$ cat src/rtl/hsv_seq_ctrl.sv
// RGB-to-HSV pixel sequencer: valid/ready input, one shared 9-bit restoring
// divider reused for the hue fraction and the saturation ratio, backpressured output.
module hsv_seq_ctrl #(
  parameter int unsigned SKIP_ZERO = 1
) (
  input  logic        clk,
  input  logic        rst_n,
  input  logic        in_valid,
  output logic        in_ready,
  input  logic [7:0]  r,
  input  logic [7:0]  g,
  input  logic [7:0]  b,
  output logic        out_valid,
  input  logic        out_ready,
  output logic [23:0] hsv,
  output logic        busy
);

  typedef enum logic [2:0] {IDLE, PREP, DIV_HUE, DIV_SAT, POST, OUT} state_t;
  typedef enum logic [1:0] {SEL_R, SEL_G, SEL_B} sel_t;

  state_t      state;
  sel_t        sel;
  logic [7:0]  r_q, g_q, b_q;
  logic [7:0]  mx, diff;
  logic        neg;
  logic [8:0]  rem, quo, qh, qs;
  logic [3:0]  cnt;

  sel_t        sel_c;
  logic [7:0]  mx_c, mn_c, in1_c, in2_c, diff_c, num_c;
  logic        neg_c;
  logic [7:0]  den;
  logic        ge;
  logic [8:0]  rem_sub, rem_nxt, q_nxt;
  logic [6:0]  t_c, sat_c;
  logic [8:0]  hue_c;

  assign in_ready = (state == IDLE);
  assign busy     = (state != IDLE);

  // Max-colour select with r > g > b priority on ties, plus the hue operand pair.
  always_comb begin
    sel_c = SEL_R;
    mx_c  = r_q;
    in1_c = g_q;
    in2_c = b_q;
    if (r_q >= g_q && r_q >= b_q) begin
      sel_c = SEL_R; mx_c = r_q; in1_c = g_q; in2_c = b_q;
    end else if (g_q >= b_q) begin
      sel_c = SEL_G; mx_c = g_q; in1_c = b_q; in2_c = r_q;
    end else begin
      sel_c = SEL_B; mx_c = b_q; in1_c = r_q; in2_c = g_q;
    end
    mn_c   = (r_q < g_q) ? r_q : g_q;
    mn_c   = (mn_c < b_q) ? mn_c : b_q;
    diff_c = mx_c - mn_c;
    neg_c  = (in1_c < in2_c);
    num_c  = neg_c ? (in2_c - in1_c) : (in1_c - in2_c);
  end

  // One divider step; the denominator follows the active phase.
  always_comb begin
    den     = (state == DIV_SAT) ? mx : diff;
    ge      = (rem >= {1'b0, den});
    rem_sub = ge ? (rem - {1'b0, den}) : rem;
    rem_nxt = {rem_sub[7:0], 1'b0};
    q_nxt   = {quo[7:0], ge};
  end

  always_comb begin
    t_c   = 7'((15'(qh) * 15'd60) >> 8);
    sat_c = 7'((15'(qs) * 15'd127) >> 8);
    hue_c = '0;
    case (sel)
      SEL_R:   hue_c = neg ? ((t_c == 7'd0) ? 9'd0 : (9'd360 - 9'(t_c))) : 9'(t_c);
      SEL_G:   hue_c = neg ? (9'd120 - 9'(t_c)) : (9'd120 + 9'(t_c));
      SEL_B:   hue_c = neg ? (9'd240 - 9'(t_c)) : (9'd240 + 9'(t_c));
      default: hue_c = '0;
    endcase
    if (diff == 8'd0) begin
      hue_c = '0;
      sat_c = '0;
    end
    if (mx == 8'd0) sat_c = '0;
  end

  always_ff @(posedge clk or negedge rst_n) begin
    if (!rst_n) begin
      state     <= IDLE;
      sel       <= SEL_R;
      r_q       <= '0;
      g_q       <= '0;
      b_q       <= '0;
      mx        <= '0;
      diff      <= '0;
      neg       <= 1'b0;
      rem       <= '0;
      quo       <= '0;
      qh        <= '0;
      qs        <= '0;
      cnt       <= '0;
      hsv       <= '0;
      out_valid <= 1'b0;
    end else begin
      case (state)
        IDLE: begin
          if (in_valid) begin
            r_q   <= r;
            g_q   <= g;
            b_q   <= b;
            state <= PREP;
          end
        end
        PREP: begin
          sel   <= sel_c;
          mx    <= mx_c;
          diff  <= diff_c;
          neg   <= neg_c;
          rem   <= {1'b0, num_c};
          quo   <= '0;
          cnt   <= '0;
          state <= (SKIP_ZERO != 0 && diff_c == 8'd0) ? POST : DIV_HUE;
        end
        DIV_HUE: begin
          rem <= rem_nxt;
          quo <= q_nxt;
          cnt <= cnt + 4'd1;
          if (cnt == 4'd8) begin
            // Hand the datapath over to the saturation division.
            qh    <= q_nxt;
            rem   <= {1'b0, diff};
            quo   <= '0;
            cnt   <= '0;
            state <= DIV_SAT;
          end
        end
        DIV_SAT: begin
          rem <= rem_nxt;
          quo <= q_nxt;
          cnt <= cnt + 4'd1;
          if (cnt == 4'd8) begin
            qs    <= q_nxt;
            state <= POST;
          end
        end
        POST: begin
          hsv       <= {hue_c, sat_c, mx};
          out_valid <= 1'b1;
          state     <= OUT;
        end
        OUT: begin
          if (out_ready) begin
            out_valid <= 1'b0;
            state     <= IDLE;
          end
        end
        default: state <= IDLE;
      endcase
    end
  end

endmodule
$ cat config.mk
export PLATFORM = asap7
export DESIGN_NAME = hsv_seq_ctrl
export DESIGN_NICKNAME = d
export VERILOG_FILES = /design/src/rtl/hsv_seq_ctrl.sv
export SDC_FILE = /design/constraint.sdc
export NUM_CORES = 1
export LEC_CHECK = 0
export BUFFER_PORTS_ARGS = -buffer_cell BUFx3_ASAP7_75t_R
export CORE_MARGIN = 3
export CORE_UTILIZATION = 30
export CORNER = TC
export CTS_BUF_LIST = BUFx2_ASAP7_75t_R
export DETAILED_ROUTE_END_ITERATION = 8
export SYNTH_ARGS = -nofsm -noshare
export SYNTH_HDL_FRONTEND = slang
export SYNTH_SLANG_ARGS = --single-unit
$ cat constraint.sdc
# times in ps, capacitances in fF
create_clock -name clk -period 840 [get_ports clk]
set_input_delay 168 -clock clk [delete_from_list [all_inputs] [get_ports clk]]
set_output_delay 168 -clock clk [all_outputs]
set_load 5 [all_outputs]
Word level (Yosys, flattened, before mapping)
Cells that the tools add are included.

word-level totals
  register bits = 110
  bits of input ports = 28

cells by class
  $add $sub $neg = 10
  multipliers = 2
  order comparisons = 7
  equality and inequality tests = 12
  multiplexer cells = 35
  reductions and logical operators = 15

operators by type and width
  operator              number
  $mux 8                12
  $mux 9                6
  $pmux 9 s3            2
  $sub 8x8->8           4
  $ge 8x8->1            3
  $logic_not 8->1       3
  $lt 8x8->1            3
  $pmux 8 s3            1
  $pmux 3 s6            1
  $mul 9x7->15 const B  1
  $mux 3                5
  $mux 7                2
  $mul 9x4->13 const B  1
  $pmux 4 s3            1
  $add 8x7->9 const A   1
  $ge 9x8->1            1
  $sub 8x7->9 const A   1
  $sub 9x7->9 const A   1
  $add 7x7->8 const A   1
  $reduce_and 2->1      4
  $sub 7x7->8 const A   1
  $logic_not 7->1       1
  $eq 3x2->1 const B    2
  $eq 3x3->1 const B    2
  17 further kinds      21

Logic depth before layout (Yosys ltp)
Gate-level depths: netlist of run 1.

  depth in word-level cells = 8
  gate-level depth with buffers = 25

Worst setup path before layout of run 1
OpenSTA, ideal clock, no wires.

  kind = reg2reg
  start point = register qs[2]
  end point = register hsv[14]
  setup time = 8.7 ps
  data arrival time = 761.8 ps
  data required time = 831.3 ps
  slack = 69.6 ps
  stages on the path, launching flop included = 21
  path buffers = 1
  period minus slack after synthesis = 770.4 ps
  cells stage by stage = DFFASRHQNx1 -> BUFx2 -> INVx1 -> FAx1 -> XNOR2x2 -> FAx1 -> FAx1 -> MAJx2 -> OA21x2 -> MAJx2 -> MAJx2 -> MAJx2 -> MAJx2 -> OA21x2 -> MAJx2 -> OAI22x1 -> INVx1 -> AOI21x1 -> MAJx2 -> XNOR2x2 -> AO32x1

between the ends
  cells in the longest elaborated chain, start to end = 3

ends and longest elaborated chain
  element                   RTL line  text
  start: declaration        27        logic [8:0] rem, quo, qh, qs;
  start signal: assignment  143       qs <= q_nxt;
  $mul 9x7->15              73        sat_c = 7'((15'(qs) * 15'd127) >> 8);
  $mux 7                    81        if (diff == 8'd0) begin
  $mux 7                    85        if (mx == 8'd0) sat_c = '0;
  end signal: assignment    148       hsv <= {hue_c, sat_c, mx};
  end: declaration          15        output logic [23:0] hsv,

Every way passes these cells.
A chain may end at the register's enable or synchronous reset.

Worst setup path after layout of run 1
  start point = register qs[3]
  end point = register hsv[14]

The elaborated chain is that of the path after synthesis.

==> metrics.txt, run 1 <==
crit start category=flip-flop; Final setup viols=0; sequential element share of the synthesized area=27.0%; Nets=1377; Worst Hold Margin=about 54 ps; drt pass-1 iters=4; io pins=55; die area=824 um^2; Die H=approximately 29 um; Final Hold Vio Count=0; Slew @ Worst Pin=~280 ps; clk sinks=110; Worst EP arrival=between 800 and 900 ps; gr ovfl total=0; vias in the first global route=between 10000 and 15000; deepest clock path buffer count=2; unrepaired setup endpoints after global routing=no; Overall Global Routing Usage=just over 5%; min cycle time layout=809 ps; H-tree levels=3; RePlAce Congestion=around 0.57; Post-route DRC=0; Detailed Route Iter0 Violations=380; Die Wd=28.7 um; wire length per cell=2.40 um; synthesized area=roughly 150 um^2; antenna viol nets, final=0; core area=between 500 and 600 um^2; HP Class=flip-flop to flip-flop; Synth Area per Inst=0.131 um^2; Cells after Synth=approximately 1200; Slew Viols, Final=0; vias=approximately 11000; setup_tns=0 ps; Req. time, crit path=a little over 900 ps; YS warnings=1; HPWL Detailed=between 2000 and 3000 um; largest net degree at the start of global routing=a little under 90; CTS tree=done; relative max-transition margin=about an eighth; Inserted Clock Buffers=9; crit-path max FO=4; Main synth FF type=DFFASRHQNx1; # diodes=0; layout cell share with drive strength beyond 1=approximately 32%; critical path class=flip-flop to flip-flop; hold_buf cts=0; Routed WL=3540 um; area grow syn2layout=8.22%; worst-skew pair later-pin latency=~88 ps; vias per cell=about 7.7; clk_skew=9.29 ps; FP Rows=83; Crit. End Element=flip-flop; Starting Density=about 30%; Final period util=a little over nine tenths; FFs w/ async S/R, synth=100%; Fmax achieved=around 1.2 GHz; count of cell types in the netlist=47; first-pass GRT wire length=roughly 5500 um; IO buf count=54; clk root buf=BUFx2; register bit count reported by yosys=110; MaxCap Viol Count=0; Worst-path clk slew=approximately 66 ps; status=completed
-- cell families (layout without fill, tap and decap cells) --
logic type	Yosys count	count (layout)	synth area share, %
flops	110	110	27.0
fa+ha+maj	63	63	7.28
xor+xnor	75	75	7.78
compound gates	411	411	31.1
simple gates	332	332	19.3
buf+inv	191	212	7.49
other cells	1	110	0.0283
-- path summary, 6_finish.rpt --
path / slack [ps] / to / cells after the start / from
max: 31 / hsv[14] / 19 / qs[3]
min: 54 / rem[8] / 1 / rem[8]
max reg2reg: 31 / hsv[14] / 19 / qs[3]
min reg2reg: 54 / rem[8] / 1 / rem[8]
max in group asynchronous: 621 / b_q[4] / 2 / rst_n
min in group asynchronous: 73 / hsv[3] / 1 / rst_n
-- cells in the mapped netlist (7+ instances only) --
library cell | count | area share [%]
AO21x1 | 124 | 7.0
INVx1 | 111 | 3.1
DFFASRHQNx1 | 110 | 27
NAND2x1 | 77 | 4.4
AND2x2 | 68 | 3.8
OA21x2 | 66 | 4.4
XNOR2x2 | 63 | 6.5
BUFx2 | 57 | 2.7
AND3x1 | 55 | 3.1
NOR2x1 | 48 | 2.7
AOI21x1 | 46 | 3.5
OA211x2 | 45 | 3.4
FAx1 | 41 | 5.4
OR3x1 | 34 | 1.9
AO221x1 | 23 | 2.2
MAJx2 | 22 | 1.9
AO22x1 | 19 | 1.6
OAI21x1 | 17 | 1.3
OR2x2 | 16 | 0.90
AO32x1 | 15 | 1.1
OR4x1 | 13 | 0.86
AND4x1 | 12 | 0.79
XOR2x2 | 12 | 1.2
AOI211x1 | 11 | 1.2
OAI22x1 | 9 | 0.85
AO211x2 | 7 | 1.1
BUFx6f | 7 | 0.66
-- flip-flops by register name, indices dropped and copies added (netlist names), 9 cells and up --
register,flops
rem,9
hsv,24
qs,9
qh,9
-- worst max-delay path, cell delays in order, from the launching register on --
cell and delay [ps]:
DFFASRHQNx1 84, INVx1 39, FAx1 101, XNOR2x2 53, FAx1 61, FAx1 75
MAJx2 43, OA21x2 24, MAJx2 29, MAJx2 31, MAJx2 34, MAJx2 33
OA21x2 23, AO21x1 24, AO21x1 21, AND3x1 18, AOI21x1 18, MAJx2 30
XNOR2x2 34, AO32x1 30
-- layer usage --
layer  track usage (%)  vias up  wire (um)
M3                9.54      647       1630
M2                12.6     6489       1480
M4                2.03       45        391
M5               0.797        0         48
M7                   0        -          0
M1                   -     4216          -
M6                   0        0          0
-- final cells by class --
cell class	count	area (um^2)
flip-flops and latches	110	41.7
clock inverters	7	1.74
inverters	117	5.28
well taps	166	4.84
multi-input cells	881	101
tie cells	110	4.81
fillers	2295	341
clock buffers	9	0.656
repair buffers	79	7.03
-- cells in the final DEF (no fill, tap or decap), types with 17 or more instances in the layout --
| cell type | Yosys | routed |
|---|---|---|
| AO221x1 | 23 | 23 |
| DFFASRHQNx1 | 110 | 110 |
| OAI21x1 | 17 | 17 |
| MAJx2 | 22 | 22 |
| AO21x1 | 124 | 124 |
| AND3x1 | 55 | 55 |
| AOI21x1 | 46 | 46 |
| TIEHIx1 | 1 | 110 |
| NAND2x1 | 77 | 77 |
| OR3x1 | 34 | 34 |
| INVx1 | 111 | 111 |
| OA211x2 | 45 | 45 |
| FAx1 | 41 | 41 |
| XNOR2x2 | 63 | 63 |
| OA21x2 | 66 | 66 |
| NOR2x1 | 48 | 48 |
| AND2x2 | 68 | 68 |
| AO22x1 | 19 | 19 |
| BUFx3 | 6 | 77 |
-- through the flow --
| step | setup slack, ps | std cells | util [%] | cell area, um^2 |
|---|---|---|---|---|
| global placement | 54.7 | 1461 | 32.4 | 165 |
| global route | 0.785 | 1479 | 32.9 | 167 |
| finish | 31.0 | 1479 | 32.9 | 167 |
| floorplan | 69.6 | 1292 | - | 159 |
| CTS | 27.9 | 1477 | 32.9 | 167 |
| detailed placement | 40.1 | 1461 | 32.4 | 165 |
-- what timing repair did --
item                       4_1_cts  5_1_grt
setup endpoints to repair        0        1
resized for setup                0        0
setup buffers                    0        2
Power of run 1 is left out: the tool's default activity adds up to more than one toggle a clock period on the data nets, which glitch-free logic cannot reach.
==> run 2, diff against run 1 <==
--- a/config.mk
+++ b/config.mk
@@ -6,6 +6,7 @@
 export NUM_CORES = 1
 export LEC_CHECK = 0
 export BUFFER_PORTS_ARGS = -buffer_cell BUFx3_ASAP7_75t_R
+export CORE_ASPECT_RATIO = 1.75
 export CORE_MARGIN = 3
 export CORE_UTILIZATION = 30
 export CORNER = TC
==> run 2 against run 1 <==
Effect of this change: wire length grew 6.0%; cell area grew 0.46%; worst hold slack gained 3.0 ps; flip-flop and latch count is the same; global-route usage grew 0.21 points; fmax grew 0.62%; critical path depth is the same; largest cell class unchanged.
==> metrics.txt, run 2 (synthesis gave the netlist of run 1 again) <==
Routed WL=3760 um (was 3540 um); # diodes=0 (unchanged); # Post-CTS Setup Buffers=0 (unchanged); Die H=36.0 um (was 28.7 um); critical path class=flip-flop to flip-flop (unchanged); Slew Viols, Final=0 (unchanged); Req. time, crit path=923 ps (was 926 ps); unrepaired setup endpoints after global routing=no (unchanged); status=completed (unchanged); setup_tns=0 ps (unchanged); fillers=2386 (was 2295); relative max-transition margin=32.5% (was 12.6%); Final Non-Filler Cells=1531 (was 1479); HP Class=flip-flop to flip-flop (unchanged); Nets=1375 (was 1377); Inserted Clock Buffers=9 (unchanged); IO buf count=54 (unchanged); drt pass-1 iters=7 (was 4); deepest clock path buffer count=2 (unchanged); Overall Global Routing Usage=5.33% (was 5.13%); largest net degree at the start of global routing=64 (was 87); Largest Register=hsv (unchanged); RePlAce Congestion=0.577 (was 0.574); layout cell share with drive strength beyond 1=32.0% (was 32.1%); post-CTS sizing=0 (unchanged); Detailed Route Iter0 Violations=250 (was 380); Critical-path top delay cell=FAx1 (unchanged); min cycle time layout=804 ps (was 809 ps); Worst EP arrival=887 ps (was 895 ps); HPWL Detailed=3060 um (was 2760 um); area grow syn2layout=8.72% (was 8.22%); CTS tree=done (unchanged); clk sinks=110 (unchanged); most frequent cells in the layout=AO21x1 (124), INVx1 (111), DFFASRHQNx1 (110), TIEHIx1 (110), NAND2x1 (77) (was AO21x1 (124), INVx1 (111), DFFASRHQNx1 (110), TIEHIx1 (110)); vias per cell=7.33 (was 7.71); number of flip-flops in the largest register=24 (unchanged); clk_skew=8.46 ps (was 9.29 ps); reg2reg path depth=19 (unchanged); Final setup viols=0 (unchanged); vias=11225 (was 11397); Die Wd=23.2 um (was 28.7 um); wire length per cell=2.45 um (was 2.40 um); clk root buf=BUFx2 (unchanged); Crit. End Element=flip-flop (unchanged); hold_buf cts=0 (unchanged); critical-path cell list=INVx1 > FAx1 > OR2x2 > FAx1 > FAx1 > MAJx2 > OA21x2 > MAJx2 > MAJx2 > MAJx2 > MAJx2 > OA21x2 > MAJx2 > OAI22x1 > INVx1 > AOI21x1 > MAJx2 > XNOR2x2 > AO32x1 (was INVx1 > FAx1 > XNOR2x2 > FAx1 > FAx1 > MAJx2 > OA21x2 > MAJx2 > MAJx2 > MAJx2 > MAJx2 > OA21x2 > AO21x1 > AO21x1 > AND3x1 > AOI21x1 > MAJx2 > XNOR2x2 > AO32x1); Worst-path clk slew=57 ps (was 66 ps); Slew @ Worst Pin=216 ps (was 280 ps); Max stage delay on crit path=107 ps (was 101 ps); most used cell, CP=MAJx2 (unchanged); crit start category=flip-flop (unchanged); worst-skew pair later-pin latency=84 ps (was 88 ps); FP Rows=110 (was 83); io pins=55 (unchanged); Cells after DPL=1515 (was 1461); H-tree levels=3 (unchanged); MaxCap Viol Count=0 (unchanged); die area=835 um^2 (was 824 um^2); hold path cells=1 (unchanged); core area=508 um^2 (about the same); vias in the first global route=10290 (was 10154); first-pass GRT wire length=5690 um (was 5540 um); Final period util=95.7% (was 96.3%); Fmax achieved=1.24 GHz (about the same); Final Hold Vio Count=0 (unchanged); most common cell after layout, fill and taps aside=AO21x1 (unchanged); Starting Density=30.4% (about the same); antenna viol nets, final=0 (unchanged); crit-path max FO=4 (unchanged); gr ovfl total=0 (unchanged); Post-route DRC=0 (unchanged)
-- run 2: final cells by class --
class / count / area (um^2) / share of cell area, %
Timing Repair Buffer: 77 / 6.79 / 4.04
Inverter: 117 / 5.28 / 3.14
Clock inverter: 6 / 1.09 / 0.650
Multi-Input combinational cell: 881 / 101 / 60.3
Clock buffer: 10 / 0.729 / 0.434
Sequential cell: 110 / 41.7 / 24.8
Tie cell: 110 / 4.81 / 2.86
Tap cell: 220 / 6.42 / 3.81
-- run 2: through the flow --
stage                     utilization, %  setup slack, ps  instance area [um^2]  hold WS [ps]
final                               33.1             35.9                   168          56.9
after global routing                33.1             7.67                   168          58.2
after CTS                           33.1             37.3                   168          56.9
after detailed placement            32.7             42.6                   166          59.7
after global placement              32.7             54.4                   166          57.1
after floorplan                        -             69.6                   159          54.8
-- run 2: worst max-delay path, delay by kind of cell (launching register included) --
kind	cells	cell delay [ps]
buf+inv	2	54
compound gates	5	114
fa+ha+maj	10	470
xor+xnor	1	34
simple gates	1	47
flops	1	82
-- run 2: metal layers --
metal | global-route usage (%) | routed length [um] | vias to the layer above
M7 | 0 | 0 | -
M6 | 0 | 0 | 0
M5 | 1.87 | 151 | 2
M4 | 1.40 | 282 | 94
M3 | 12.7 | 2150 | 543
M2 | 9.56 | 1170 | 6375
M1 | - | - | 4211
-- run 2: path summary, 6_finish.rpt --
check	slack, ps	endpoint	start
max in group asynchronous	579	g_q[4]	rst_n
hold reg to reg	57	rem[8]	rem[8]
setup / recovery	36	hsv[14]	qs[3]
min in group asynchronous	106	hsv[21]	rst_n
hold / removal	57	rem[8]	rem[8]
setup reg to reg	36	hsv[14]	qs[3]
Power of run 2 is left out for the same reason.
==> run 3, diff against run 2 <==
--- a/config.mk
+++ b/config.mk
@@ -8,10 +8,11 @@
 export BUFFER_PORTS_ARGS = -buffer_cell BUFx3_ASAP7_75t_R
 export CORE_ASPECT_RATIO = 1.75
 export CORE_MARGIN = 3
-export CORE_UTILIZATION = 30
+export CORE_UTILIZATION = 58
 export CORNER = TC
 export CTS_BUF_LIST = BUFx2_ASAP7_75t_R
 export DETAILED_ROUTE_END_ITERATION = 8
+export PLACE_DENSITY = 0.81
 export SYNTH_ARGS = -nofsm -noshare
 export SYNTH_HDL_FRONTEND = slang
 export SYNTH_SLANG_ARGS = --single-unit
==> constraint.sdc (replaced) <==
# times in ps, capacitances in fF
create_clock -name clk -period 660 [get_ports clk]
set_input_delay 132 -clock clk [delete_from_list [all_inputs] [get_ports clk]]
set_output_delay 132 -clock clk [all_outputs]
set_load 5 [all_outputs]
==> run 3 against run 2 <==
Effect of this change: the flow now finishes with violations (negative setup slack); via count up 6.8%; die area down 39%; cell area up 7.9%; sequential share of layout area down 1.8 points; clock skew up 1.8 ps; worst setup slack worse by 99 ps; first-iteration DRC count unchanged; worst hold slack worse by 0.30 ps; fmax up 11%; flip-flop and latch count unchanged; critical path type unchanged.
==> metrics.txt, run 3 (synthesis gave the netlist of run 1 again) <==
status=finished, violations left (was completed); violated checks=negative setup slack; M2 WL=928 um (was 1170 um); relative max-transition margin=41.2% (was 32.5%); CTS tree=done (unchanged); deepest clock path buffer count=2 (unchanged); Req. time, crit path=740 ps (was 923 ps); gr ovfl total=0 (unchanged); Overall Global Routing Usage=8.73% (was 5.33%); area grow syn2layout=17.3% (was 8.72%); vias=11986 (was 11225); Final Hold Vio Count=0 (unchanged); io pins=55 (unchanged); clk_skew=10.2 ps (was 8.46 ps); clk root buf=BUFx2 (unchanged); HP Class=flip-flop to flip-flop (unchanged); Largest Register=hsv (unchanged); vias in the first global route=11473 (was 10290); unrepaired setup endpoints after global routing=yes (was no); critical-path cell list=INVx2 > FAx1 > INVx1 > FAx1 > OA22x2 > AO221x1 > AO21x1 > OA21x2 > FAx1 > INVx1 > FAx1 > FAx1 > INVx1 > AO21x1 > AO21x1 > AO22x2 > XNOR2x2 > OR3x1 > AND3x1 > AO21x1 > AO22x1 > AO22x1 > AO22x1 (was INVx1 > FAx1 > OR2x2 > FAx1 > FAx1 > MAJx2 > OA21x2 > MAJx2 > MAJx2 > MAJx2 > MAJx2 > OA21x2 > MAJx2 > OAI22x1 > INVx1 > AOI21x1 > MAJx2 > XNOR2x2 > AO32x1); Max stage delay on crit path=75 ps (was 107 ps); number of flip-flops in the largest register=24 (unchanged); Post-route DRC=0 (unchanged); critical path class=flip-flop to flip-flop (unchanged); Final setup viols=10 (was 0); min cycle time layout=723 ps (was 804 ps); HPWL Detailed=3130 um (was 3060 um); IO buf count=54 (unchanged); Routed WL=3750 um (was 3760 um); layout cell share with drive strength beyond 1=40.3% (was 32.0%); core area=263 um^2 (was 508 um^2); die area=506 um^2 (was 835 um^2); FP Rows=79 (was 110); worst-skew pair later-pin latency=83 ps (was 84 ps); crit-path max FO=5 (was 4); fin worst setup slack=-63.5 ps (was 35.9 ps); most frequent cells in the layout=BUFx3 (214), AO21x1 (123), DFFASRHQNx1 (110), TIEHIx1 (110), INVx1 (100) (was AO21x1 (124), INVx1 (111), DFFASRHQNx1 (110), TIEHIx1 (110), NAND2x1 (77)); Detailed Route Iter0 Violations=250 (unchanged); design area=181 um^2 (was 168 um^2); M4 WL=319 um (was 282 um); Final period util=110% (was 95.7%); Inserted Clock Buffers=9 (unchanged); RePlAce Congestion=0.627 (was 0.577); antenna viol nets, final=0 (unchanged); first-pass GRT wire length=5740 um (was 5690 um); largest net degree at the start of global routing=58 (was 64); most common cell after layout, fill and taps aside=BUFx3 (was AO21x1); wire length per cell=2.31 um (was 2.45 um); Slew @ Worst Pin=188 ps (was 216 ps); most used cell, CP=FAx1 (was MAJx2); Buf+Inv Stages, Crit Path=4 (was 2); vias per cell=7.37 (was 7.33); Fmax achieved=1.38 GHz (was 1.24 GHz); Die H=27.6 um (was 36.0 um); WL M3=2250 um (was 2150 um); Critical-path top delay cell=DFFASRHQNx1 (was FAx1); Crit path max-delay family=compound AO/OA/AOI/OAI gates (was adder cells); Reg area=41.7 um^2 (unchanged); clk sinks=110 (unchanged); # diodes=0 (unchanged); Nets=1532 (was 1375); Die Wd=18.3 um (was 23.2 um); Final Core Density=69.1% (was 33.1%); fillers=1368 (was 2386); pre-CTS setup slack=-70.0 ps (was 42.6 ps); MaxCap Viol Count=0 (unchanged); Crit. End Element=flip-flop (unchanged); Starting Density=58.9% (was 30.4%); H-tree levels=3 (unchanged); drt pass-1 iters=5 (was 7); crit start category=flip-flop (unchanged); Worst EP arrival=803 ps (was 887 ps); Slew Viols, Final=0 (unchanged); hold_buf cts=0 (unchanged); dpl cell area=177 um^2 (was 166 um^2); area occupied by multi-input gates=102 um^2 (was 101 um^2); Worst-path clk slew=56 ps (was 57 ps)
==> run 3: cell type report <==
type / count / share of cell area (%)
multi-input cells: 882 / 56.2
flip-flops and latches: 110 / 23.0
repair buffers: 233 / 11.8
inverters: 117 / 3.01
tie cells: 110 / 2.65
well taps: 158 / 2.54
clock inverters: 7 / 0.442
clock buffers: 9 / 0.362
==> run 3: timing repair <==
item / in CTS / in global routing
resized for setup: 6 / 12
endpoints found under the setup margin: 13 / 19
pin swaps: 29 / 25
endpoints found under the hold margin: 0 / 0
setup buffers: 13 / 16
gates cloned: 0 / 1
==> run 3: path summary, 6_finish.rpt <==
path	start	to	slack [ps]	cells past startpoint
max	qh[3]	hsv[18]	-63	23
min reg2reg	rem[8]	rem[8]	57	1
min in group asynchronous	rst_n	hsv[2]	60	1
min	rem[8]	rem[8]	57	1
max in group asynchronous	rst_n	r_q[7]	457	2
max reg2reg	qh[3]	hsv[18]	-63	23
==> run 3: stage by stage <==
step / instances / hold WS, ps / TNS (ps)
after global routing: 1626 / 49.3 / -727
after detailed placement: 1581 / 59.1 / -517
final: 1626 / 56.6 / -426
after CTS: 1610 / 54.1 / -476
after floorplan: 1292 / 54.8 / -560
after global placement: 1581 / 56.6 / -384
==> run 3: per-layer routing <==
metal | vias up | part of all wire [%] | global-route usage [%]
M1 | 4526 | - | -
M6 | 0 | 0 | 0
M2 | 6595 | 25 | 12.8
M3 | 741 | 60 | 22.1
M4 | 124 | 8.5 | 2.60
M5 | 0 | 7.0 | 4.27
M7 | - | 0 | 0
Power of run 3 is left out for the same reason.
